**config.mk**
```make
export PLATFORM = asap7
export DESIGN_NAME = alu_exec_unit
export DESIGN_NICKNAME = d
export VERILOG_FILES = /design/src/rtl/alu_exec_pkg.sv /design/src/rtl/muldiv_iter.sv /design/src/rtl/alu_exec_unit.sv
export SDC_FILE = /design/constraint.sdc
export NUM_CORES = 2
export LEC_CHECK = 0
export BUFFER_PORTS_ARGS = -buffer_cell BUFx2_ASAP7_75t_R
export CAP_MARGIN = 5
export CELL_PAD_IN_SITES_DETAIL_PLACEMENT = 2
export CELL_PAD_IN_SITES_GLOBAL_PLACEMENT = 2
export CORE_MARGIN = 3
export CORE_UTILIZATION = 37
export CORNER = WC
export CTS_BUF_LIST = BUFx8_ASAP7_75t_R
export DETAILED_ROUTE_END_ITERATION = 8
export HOLD_SLACK_MARGIN = 12.0
export PLACE_DENSITY_LB_ADDON = 0.12
export SLEW_MARGIN = 30
export SYNTH_ARGS = -nofsm -noshare
export SYNTH_HDL_FRONTEND = slang
export SYNTH_SLANG_ARGS = --single-unit
```
**constraint.sdc**
```tcl
# times in ps, capacitances in fF
create_clock -name clk -period 1090 [get_ports clk]
set_input_delay 54.5 -clock clk [delete_from_list [all_inputs] [get_ports clk]]
set_output_delay 54.5 -clock clk [all_outputs]
set_load 3 [all_outputs]
```
**src/rtl/alu_exec_pkg.sv**
```systemverilog
// Shared types and decode for the EX-stage ALU: operation enum, ALUOp/func7
// encodings, FSM states and the ALUOp/func3/func7 decoder.
package alu_exec_pkg;

  typedef enum logic [4:0] {
    OP_ADD, OP_SUB, OP_SLL, OP_SLT, OP_SLTU, OP_XOR, OP_SRL, OP_SRA, OP_OR, OP_AND,
    OP_PASSB, OP_MUL, OP_MULH, OP_MULHSU, OP_MULHU, OP_DIV, OP_DIVU, OP_REM, OP_REMU,
    OP_ILLEGAL
  } alu_op_e;

  localparam logic [2:0] ALUOP_ADD   = 3'b000;
  localparam logic [2:0] ALUOP_SUB   = 3'b001;
  localparam logic [2:0] ALUOP_R     = 3'b010;
  localparam logic [2:0] ALUOP_I     = 3'b011;
  localparam logic [2:0] ALUOP_PASSB = 3'b100;

  localparam logic [6:0] F7_BASE   = 7'b0000000;
  localparam logic [6:0] F7_ALT    = 7'b0100000;
  localparam logic [6:0] F7_MULDIV = 7'b0000001;

  typedef enum logic [1:0] {IDLE, CALC, DONE} state_e;

  function automatic alu_op_e decode_op(input logic [2:0] aluop, input logic [2:0] f3,
                                        input logic [6:0] f7, input logic en_m);
    alu_op_e base_op;
    alu_op_e op;
    unique case (f3)
      3'd0:    base_op = OP_ADD;
      3'd1:    base_op = OP_SLL;
      3'd2:    base_op = OP_SLT;
      3'd3:    base_op = OP_SLTU;
      3'd4:    base_op = OP_XOR;
      3'd5:    base_op = OP_SRL;
      3'd6:    base_op = OP_OR;
      default: base_op = OP_AND;
    endcase
    op = OP_ILLEGAL;
    unique case (aluop)
      ALUOP_ADD:   op = OP_ADD;
      ALUOP_SUB:   op = OP_SUB;
      ALUOP_PASSB: op = OP_PASSB;
      ALUOP_R: begin
        if (f7 == F7_BASE) op = base_op;
        else if (f7 == F7_ALT && f3 == 3'd0) op = OP_SUB;
        else if (f7 == F7_ALT && f3 == 3'd5) op = OP_SRA;
        else if (f7 == F7_MULDIV && en_m) begin
          unique case (f3)
            3'd0:    op = OP_MUL;
            3'd1:    op = OP_MULH;
            3'd2:    op = OP_MULHSU;
            3'd3:    op = OP_MULHU;
            3'd4:    op = OP_DIV;
            3'd5:    op = OP_DIVU;
            3'd6:    op = OP_REM;
            default: op = OP_REMU;
          endcase
        end
      end
      ALUOP_I: begin
        // func7 is immediate bits here except for the shift encodings
        unique case (f3)
          3'd0:    op = OP_ADD;
          3'd1:    op = (f7 == F7_BASE) ? OP_SLL : OP_ILLEGAL;
          3'd5:    op = (f7 == F7_BASE) ? OP_SRL : (f7 == F7_ALT) ? OP_SRA : OP_ILLEGAL;
          default: op = base_op;
        endcase
      end
      default: op = OP_ILLEGAL;
    endcase
    return op;
  endfunction

  function automatic logic is_muldiv(input alu_op_e op);
    unique case (op)
      OP_MUL, OP_MULH, OP_MULHSU, OP_MULHU, OP_DIV, OP_DIVU, OP_REM, OP_REMU: return 1'b1;
      default: return 1'b0;
    endcase
  endfunction

endpackage

```
**src/rtl/muldiv_iter.sv**
```systemverilog
// Iterative RV32M engine: shift-add multiply and restoring divide on operand
// magnitudes, ITER_BITS bits per cycle, sign correction applied on the output.
module muldiv_iter
  import alu_exec_pkg::*;
#(
  parameter int XLEN      = 32,
  parameter int ITER_BITS = 1
) (
  input  logic            clk,
  input  logic            rst_n,
  input  logic            start,
  input  alu_op_e         op,
  input  logic [XLEN-1:0] a,
  input  logic [XLEN-1:0] b,
  output logic            done,
  output logic [XLEN-1:0] result
);

  localparam int STEPS = XLEN / ITER_BITS;
  localparam int CW    = $clog2(STEPS + 1);

  logic [XLEN-1:0] hi, lo, m, a_orig;
  logic [CW-1:0]   cnt;
  logic            is_div, neg_a, neg_b, b_zero;
  alu_op_e         op_q;

  logic            s_is_div, s_sgn_a, s_sgn_b, s_neg_a, s_neg_b;
  logic [XLEN-1:0] s_mag_a, s_mag_b;
  logic [2*XLEN-1:0] prod, prod_fix;
  logic [XLEN-1:0] quo_fix, rem_fix;

  // hi: partial product / remainder, lo: multiplier / quotient
  function automatic logic [2*XLEN-1:0] step(input logic div, input logic [XLEN-1:0] h,
                                             input logic [XLEN-1:0] l, input logic [XLEN-1:0] mm);
    logic [XLEN:0] t;
    logic ge;
    for (int unsigned i = 0; i < ITER_BITS; i++) begin
      if (div) begin
        t  = {h, l[XLEN-1]};
        ge = (t >= {1'b0, mm});
        if (ge) t = t - {1'b0, mm};
        h = t[XLEN-1:0];
        l = {l[XLEN-2:0], ge};
      end else begin
        t = {1'b0, h} + (l[0] ? {1'b0, mm} : '0);
        h = t[XLEN:1];
        l = {t[0], l[XLEN-1:1]};
      end
    end
    return {h, l};
  endfunction

  always_comb begin
    s_is_div = op inside {OP_DIV, OP_DIVU, OP_REM, OP_REMU};
    s_sgn_a  = op inside {OP_MULH, OP_MULHSU, OP_DIV, OP_REM};
    s_sgn_b  = op inside {OP_MULH, OP_DIV, OP_REM};
    s_neg_a  = s_sgn_a & a[XLEN-1];
    s_neg_b  = s_sgn_b & b[XLEN-1];
    s_mag_a  = s_neg_a ? -a : a;
    s_mag_b  = s_neg_b ? -b : b;
  end

  // The first step is folded into the load so the last one lands on the done cycle
  always_ff @(posedge clk) begin
    if (!rst_n) begin
      cnt    <= '0;
      hi     <= '0;
      lo     <= '0;
      m      <= '0;
      a_orig <= '0;
      is_div <= 1'b0;
      neg_a  <= 1'b0;
      neg_b  <= 1'b0;
      b_zero <= 1'b0;
      op_q   <= OP_ILLEGAL;
    end else if (start) begin
      {hi, lo} <= step(s_is_div, '0, s_is_div ? s_mag_a : s_mag_b, s_is_div ? s_mag_b : s_mag_a);
      m        <= s_is_div ? s_mag_b : s_mag_a;
      cnt      <= CW'(1);
      a_orig   <= a;
      is_div   <= s_is_div;
      neg_a    <= s_neg_a;
      neg_b    <= s_neg_b;
      b_zero   <= (b == '0);
      op_q     <= op;
    end else if (cnt != '0 && cnt != CW'(STEPS)) begin
      {hi, lo} <= step(is_div, hi, lo, m);
      cnt      <= cnt + 1'b1;
    end
  end

  assign done = (cnt == CW'(STEPS));

  always_comb begin
    prod     = {hi, lo};
    prod_fix = (neg_a ^ neg_b) ? -prod : prod;
    quo_fix  = (neg_a ^ neg_b) ? -lo : lo;
    rem_fix  = neg_a ? -hi : hi;
    unique case (op_q)
      OP_MUL:                        result = prod_fix[XLEN-1:0];
      OP_MULH, OP_MULHSU, OP_MULHU:  result = prod_fix[2*XLEN-1:XLEN];
      OP_DIV:                        result = b_zero ? '1 : quo_fix;
      OP_DIVU:                       result = b_zero ? '1 : lo;
      OP_REM:                        result = b_zero ? a_orig : rem_fix;
      OP_REMU:                       result = b_zero ? a_orig : hi;
      default:                       result = '0;
    endcase
  end

endmodule

```
**src/rtl/alu_exec_unit.sv**
```systemverilog
// EX-stage ALU with valid/ready handshake: decodes ALUOp/func3/func7, runs base
// ops in one cycle and hands RV32M ops to the iterative mul/div engine.
module alu_exec_unit
  import alu_exec_pkg::*;
#(
  parameter int XLEN      = 32,
  parameter int ITER_BITS = 1,
  parameter int ENABLE_M  = 1
) (
  input  logic            clk,
  input  logic            rst_n,
  input  logic            in_valid,
  output logic            in_ready,
  input  logic [2:0]      ALUOp,
  input  logic [2:0]      func3,
  input  logic [6:0]      func7,
  input  logic [XLEN-1:0] op_a,
  input  logic [XLEN-1:0] op_b,
  output logic            out_valid,
  input  logic            out_ready,
  output logic [XLEN-1:0] result,
  output logic            illegal,
  output logic            busy
);

  localparam int SHW = $clog2(XLEN);

  state_e          state;
  alu_op_e         dec;
  logic            dec_m, accept, md_done;
  logic [XLEN-1:0] base_res, md_result;
  logic [SHW-1:0]  shamt;

  assign dec       = decode_op(ALUOp, func3, func7, ENABLE_M != 0);
  assign dec_m     = is_muldiv(dec);
  assign in_ready  = (state == IDLE) | ((state == DONE) & out_ready);
  assign accept    = in_valid & in_ready;
  assign out_valid = (state == DONE);
  assign busy      = (state == CALC);
  assign shamt     = op_b[SHW-1:0];

  always_comb begin
    base_res = '0;
    unique case (dec)
      OP_ADD:   base_res = op_a + op_b;
      OP_SUB:   base_res = op_a - op_b;
      OP_SLL:   base_res = op_a << shamt;
      OP_SLT:   base_res = {{(XLEN-1){1'b0}}, ($signed(op_a) < $signed(op_b))};
      OP_SLTU:  base_res = {{(XLEN-1){1'b0}}, (op_a < op_b)};
      OP_XOR:   base_res = op_a ^ op_b;
      OP_SRL:   base_res = op_a >> shamt;
      OP_SRA:   base_res = $signed(op_a) >>> shamt;
      OP_OR:    base_res = op_a | op_b;
      OP_AND:   base_res = op_a & op_b;
      OP_PASSB: base_res = op_b;
      default:  base_res = '0;
    endcase
  end

  muldiv_iter #(
    .XLEN      (XLEN),
    .ITER_BITS (ITER_BITS)
  ) u_muldiv (
    .clk    (clk),
    .rst_n  (rst_n),
    .start  (accept & dec_m),
    .op     (dec),
    .a      (op_a),
    .b      (op_b),
    .done   (md_done),
    .result (md_result)
  );

  always_ff @(posedge clk) begin
    if (!rst_n) begin
      state   <= IDLE;
      result  <= '0;
      illegal <= 1'b0;
    end else begin
      unique case (state)
        IDLE, DONE: begin
          if (accept) begin
            if (dec_m) begin
              state <= CALC;
            end else begin
              state   <= DONE;
              result  <= base_res;
              illegal <= (dec == OP_ILLEGAL);
            end
          end else if (state == DONE && out_ready) begin
            state <= IDLE;
          end
        end
        CALC: begin
          if (md_done) begin
            state   <= DONE;
            result  <= md_result;
            illegal <= 1'b0;
          end
        end
        default: state <= IDLE;
      endcase
    end
  end

endmodule

```
* Yosys cells after proc, flatten, opt, wreduce, memory -nomap -nowiden
Memories as Yosys holds them, arrays and structs flattened. Index checks and enable logic that the tools add are counted.
Cells by class: $mul 0, magnitude comparators 4, shift operators 3, muxes and demuxes 51, bitwise operators 11, equal/unequal tests 45, divide/modulo/power cells 0, add/subtract/negate cells 11, reduce and logical (&&, ||, !) cells 21
Operators by type and width (count):
- 32-bit 2-to-1 mux | 25
- 32-bit one-hot mux with 11 select lines | 1
- 32-bit one-hot mux with 6 select lines | 1
- 32-bit negation | 4
- 32-bit < comparator | 2
- 64-bit 2-to-1 mux | 1
- 64-bit negation | 1
- 32-bit one-hot mux with 2 select lines | 1
- 32-bit subtractor | 2
- 5-bit by 4-bit equality test with 1-bit output (second input constant) | 11
- 5-bit equality test (second input constant) | 7
- 5-bit 2-to-1 mux | 7
- 5-bit one-hot mux with 7 select lines | 1
- 32-bit by 32-bit adder with 33-bit output | 1
- 33-bit by 32-bit greater-or-equal comparator with 1-bit output | 1
- 32-bit adder | 1
- 32-bit bitwise AND | 1
- 1-bit by 32-bit greater-or-equal comparator with 1-bit output | 1
- 32-bit zero test | 1
- 32-bit OR | 1
- 32-bit by 5-bit left shift with 32-bit output | 1
- 32-bit by 5-bit >> shifter with 32-bit output | 1
- 32-bit by 5-bit >>> shifter with 32-bit output | 1
- 1-bit by 32-bit subtractor with 32-bit output | 1
- other kinds (41) | 71
Word-level totals: logic and storage cells 161, memories kept 1, memory bits (read-only) 32, flip-flop bits (word level) 178, output and inout bits 36, memory bits (writable) 0, latch bits 0, input port bits 81
Memories:
- (no name shown) | words 32, width 1, read ports 1, clocked after Yosys merged registers in 0, write ports 0, line alu_exec_pkg.sv:74 | unique case (op)

* Logic depth before layout (Yosys ltp)
word-level depth 16, depth in mapped cells 23

* Modules after synthesis
From an unflattened synthesis, not the netlist that was laid out.
Unflattened totals: cell total of the unflattened synthesis 4295, area, all modules 469.870 um2
Modules (own cells, without submodules):
- muldiv_iter | cells an instance 2526, seq. area each 41.699 um2, area an instance 284.120 um2, instances 1
- alu_exec_unit | cells an instance 1769, seq. area each 10.206 um2, area an instance 185.749 um2, instances 1

* Worst setup path before layout
No wires, ideal clock.
kind flip-flop to flip-flop, start point register u_muldiv.lo[0], end point register u_muldiv.hi[30], setup time 9.8 ps, arrival time 1167.9 ps, data required time 1080.2 ps, period minus slack after synthesis 1177.7 ps, stages on the path, launching flop included 24, setup slack -87.7 ps, cell sequence DFFHQNx1 BUFx2 BUFx2 BUFx2 BUFx2 BUFx2 BUFx2 OR3x1 FAx1 FAx1 AO21x1 AO221x1 AO211x2 AO21x1 AO21x1 AO221x1 AND3x1 OAI21x1 AO32x1 AOI221x1 OA22x2 XNOR2x2 AO222x2 AO22x1
On the way: word-level cells in the longest chain between the ends 5
RTL lines:
- from (decl) | line muldiv_iter.sv:22 | logic [XLEN-1:0] hi, lo, m, a_orig;
- from (signal assigned) | line muldiv_iter.sv:77 | {hi, lo} <= step(s_is_div, '0, s_is_div ? s_mag_a : s_mag_b, s_is_div ? s_mag_b : s_mag_a);
- from (signal assigned) | line muldiv_iter.sv:87 | {hi, lo} <= step(is_div, hi, lo, m);
- 32-bit 2-to-1 mux | line muldiv_iter.sv:45 | t = {1'b0, h} + (l[0] ? {1'b0, mm} : '0);
- 32-bit by 32-bit adder with 33-bit output | line muldiv_iter.sv:45
- 32-bit 2-to-1 mux | line muldiv_iter.sv:38 | if (div) begin
- 32-bit 2-to-1 mux | line muldiv_iter.sv:86 | end else if (cnt != '0 && cnt != CW'(STEPS)) begin
- 32-bit 2-to-1 mux | line muldiv_iter.sv:76 | end else if (start) begin
- to (signal assigned) | line muldiv_iter.sv:77
- to (signal assigned) | line muldiv_iter.sv:87
- to (decl) | line muldiv_iter.sv:22
No other way between the ends. The select of a mux whose other input is x is not followed. A chain may end at the register's enable or synchronous reset.

* Worst setup path after layout
start point register u_muldiv.m[0], end point register u_muldiv.hi[12]
On the way: word-level cells in the longest chain between the ends 5, elaborated cells between the ends (all ways) 8, classes of those cells 2 x add/sub; 1 x order compare; 5 x mux
RTL lines:
- from (decl) | line muldiv_iter.sv:22
- from (signal assigned) | line muldiv_iter.sv:78 | m <= s_is_div ? s_mag_b : s_mag_a;
- 32-bit 2-to-1 mux (tied with other cells) | line muldiv_iter.sv:45
- 32-bit by 32-bit adder with 33-bit output / 32-bit 2-to-1 mux (equally long branches) | line muldiv_iter.sv:45, muldiv_iter.sv:41
- 32-bit 2-to-1 mux (*) | line muldiv_iter.sv:38
- 32-bit 2-to-1 mux (*) | line muldiv_iter.sv:86
- 32-bit 2-to-1 mux (*) | line muldiv_iter.sv:76
Mark *: on every way between the ends. The rest lies on a longest branch, timed or not. The select of a mux whose other input is x is not followed.

==> results by group <==
Timing
  • RSZ-0062 raised after global routing: false
  • Slew @ Worst Pin: between 200 and 250 ps
  • Final setup violation count: 0
  • Slew margin rel.: around 28%
  • Min Hold Slack: approximately 28 ps
  • Maximum clock skew at final layout: ~13 ps
  • Share of the clock period used by the worst path: approximately 97%
  • Post-Route Setup TNS: 0 ps
  • Max Freq: 0.943 GHz
  • Fin. Hold Viols: 0
  • Final Slew Violations: 0
  • Shortest clock period the worst path allows after layout: approximately 1100 ps

Run status
  • Outcome: finished clean

Synthesis
  • FF+latch count, synth: 178
  • Main area contributors after synthesis: DFFHQNx1 (12%), AO21x1 (11%), XNOR2x2 (9.9%)
  • Compound-Gate Fraction of Synth Area: 35.3%
  • Average cell area after synthesis: 0.108 um^2
  • Synthesized instance count: 4011
  • Synth cell types: 49
  • Simple-Gate Fraction of Synth Area: 27.5%
  • Net count after synthesis: 4098
  • Synth warn: 1
  • Netlist Area Pre-Place: 434 um^2
  • Xor and xnor area share after synthesis: between 10% and 20%
  • Async set-or-reset flop fraction in the synthesized netlist: 0%
  • Leading area contributor after synthesis: DFFHQNx1
  • Predominant post-synthesis flop cell: DFFHQNx1
  • Fraction of post-synthesis cell area in the top cell type by area: 12.0%
  • Synthesized-area fraction occupied by adder cells: under 10%
  • Share of the yosys chip area belonging to registers: 12.0%
  • Combinational family with the most area after synthesis: compound AO/OA/AOI/OAI gates

Placed design
  • Number of buffer cells added on primary ports: 116
  • DPL Wire Length: 14600 um
  • Global placement routability congestion: 0.644
  • Cell count after placement: 4126

Layout
  • Commonest non-fill, non-tap cells in the layout: AO21x1 (534), NOR2x1 (278), NAND2x1 (269), XNOR2x2 (267), OA21x2 (251)
  • Fill cell instance count of the final layout: between 7k and 8k
  • Ant diodes: 0
  • Post-layout instance count excluding filler cells: 4169
  • Most common library cell in the layout ignoring fill and taps: AO21x1
  • Share of final-layout standard cells stronger than drive strength 1: about two fifths
  • Fin nets: 3927
  • Synthesis-to-layout area growth: 0.953%

Drt
  • Routed length per placed instance: 4.43 um
  • Count of TritonRoute iterations in the first routing pass: 4
  • Via density: 9.54
  • Routed Antenna Nets: 0
  • Post-route DRC violation count: 0
  • Post-Route WL: roughly 18000 um
  • Iteration-0 DRC count of the detailed router: roughly 1.0k
  • Total via count in the routed design: 39.8k

Setup path
  • Worst endpoint data arrival time: 1140 ps
  • Endpoint required time on the critical path: 1169 ps
  • Critical setup path kind: reg -> reg
  • Maximum fanout along the worst path: 31
  • CP delay by family, top: compound AO/OA/AOI/OAI gates
  • Cell-by-cell trace of the critical path: INVx1 > AND2x2 > FAx1 > INVx1 > FAx1 > OR2x2 > AO221x1 > OA211x2 > OA22x2 > AO221x1 > AO221x1 > AO21x1 > AO21x1 > AO21x2 > BUFx5 > AND2x2 > XNOR2x2 > OA21x2 > OA222x2 > NOR2x1
  • Crit path capture type: register
  • Most repeated library cell on the critical path: AO221x1
  • Number of buffer and inverter instances along the worst setup path: 3
  • Biggest cell delay along the critical path: 99 ps
  • Critical path launch point type: register
  • Slowest stage cell, crit path: DFFHQNx1

Global routing
  • Number of global-route vias before repair: 33.9k
  • Top Usage Layer GRT: M2
  • Overflow left after global routing: 0
  • GR Util M3: 25.7%
  • First-pass GRT wire length: 25000 um
  • Overall fraction of global-route tracks in use: 13.1%
  • Maximum number of pins on one net before global-route repair: 88
  • GR M2 Demand/Resource: 31.0%
  • M4 Use GR: about 4.6%

Pwr
  • Worst IR drop on VDD: 0.000802 V
  • Pleak: 5640 nW
  • Power density of the placed cells: 2120 nW/um^2

Hold path
  • Path type of the worst min-delay path: in -> reg

Die
  • Die Outline Area: 1620 um^2
  • Initial core utilization: 37.3%
  • Die X-Extent: 40.3 um
  • IO Pins: 117
  • Die Y-Extent: 40.3 um
  • Core area: 1160 um^2
  • Total number of placement rows: 126

CTS
  • Number of buffers added by the clock tree synthesis step: 17
  • Number of levels the H-tree was split into: 4
  • Skew-Pair Late Insertion Delay: between 100 and 150 ps
  • Buffer cell driving the clock tree root: BUFx8
  • Longest Clk Path Bufs: 2
  • Clock Sink Count: 178
  • TritonCTS clock tree: built
  • Clock-pin slew on the worst setup and hold paths: between 30 and 40 ps

Flow run
  • Count of max-cap constraint violations: 0
-- per-stage QoR --
stage	utilization [%]	power, mW	setup WS, ps	area (um^2)
after detailed placement	36.9	0.801	44.1	430
final	37.6	0.930	29.1	438
after global placement	36.8	0.798	51.8	429
after floorplan	-	0.705	3.50	435
after global routing	37.6	0.957	7.25	438
after CTS	37.5	0.920	33.7	437
-- state kept, by name, summed over array words and instances, names as in the netlist, 2 cells and up --
name	cells
u_muldiv.a_orig	32
u_muldiv.m	32
u_muldiv.hi	32
state	2
u_muldiv.lo	32
u_muldiv.cnt	6
result	32
u_muldiv.op_q	5
-- final timing paths --
kind | startpoint | to | slack [ps] | cells after the start
worst max-delay path | u_muldiv.m[0] | u_muldiv.hi[12] | 29 | 20
worst min-delay path | op_a[27] | u_muldiv.a_orig[27] | 28 | 2
worst max register to register | u_muldiv.m[0] | u_muldiv.hi[12] | 29 | 20
worst min register to register | result[30] | result[30] | 102 | 2
-- power by group --
part	total [mW]	leakage, nW	internal [mW]	switching [mW]
Sequential	0.203	474	0.177	0.0258
Combinational	0.605	5080	0.287	0.313
Clock	0.122	85.2	0.0494	0.0724
Total	0.930	5640	0.513	0.411
-- final cells by class --
type                       count  area, um^2  area share, %
timing repair buffer         254        21.4           4.88
sequential                   178        52.0           11.9
clock inverter                15        3.30          0.752
inverter                     239        10.6           2.41
multi-input combinational   3150         339           77.3
tap                          316        9.21           2.10
clock buffer                  17        2.97          0.678
-- Yosys cell counts (2+ instances only) --
library cell,instances
NAND3x1,5
AND3x1,171
OR2x2,90
AND2x4,2
OA33x2,3
OR5x1,13
OA222x2,8
AOI211x1,23
OA211x2,177
AO31x2,3
AO21x1,536
OR3x1,132
AND3x2,2
BUFx3,2
FAx1,6
OA31x2,6
AO222x2,15
NOR2x1,278
NOR3x1,9
XNOR2x2,267
OAI22x1,22
OAI21x1,73
INVx1,238
AND2x2,248
OA22x2,28
XNOR2x1,4
OA21x2,251
AOI21x1,66
AOI22x1,6
BUFx6f,8
AO22x1,14
AOI221x1,4
MAJx2,89
AND4x1,54
XOR2x2,61
AO32x1,42
AND5x1,11
AO221x1,108
BUFx2,434
OR4x1,44
AO211x2,5
NAND2x1,269
DFFHQNx1,178
-- what timing repair did --
action / 4_1_cts / 5_1_grt
setup endpoints to repair: 0 / 1
hold buffers: 4 / 0
setup buffers: 0 / 1
hold endpoints to repair: 9 / 0
gates resized for setup: 0 / 0
-- cells by family (layout without fill, tap and decap cells) --
group / after synthesis / in the layout
buffers and inverters: 683 / 525
DFF: 178 / 178
AOI/OAI and AO/OA: 1394 / 1394
adders and majority gates: 95 / 95
and+or+nand+nor: 1329 / 1329
xor gates and xnor gates: 332 / 332
-- routing by layer --
layer | vias up | wire length [um]
M3 | 2505 | 8620
M1 | 13700 | -
M6 | 2 | 2
M4 | 170 | 2120
M7 | - | 7
M5 | 7 | 333
M2 | 23400 | 7400
No activity file was read; power rests on OpenSTA's default activity.
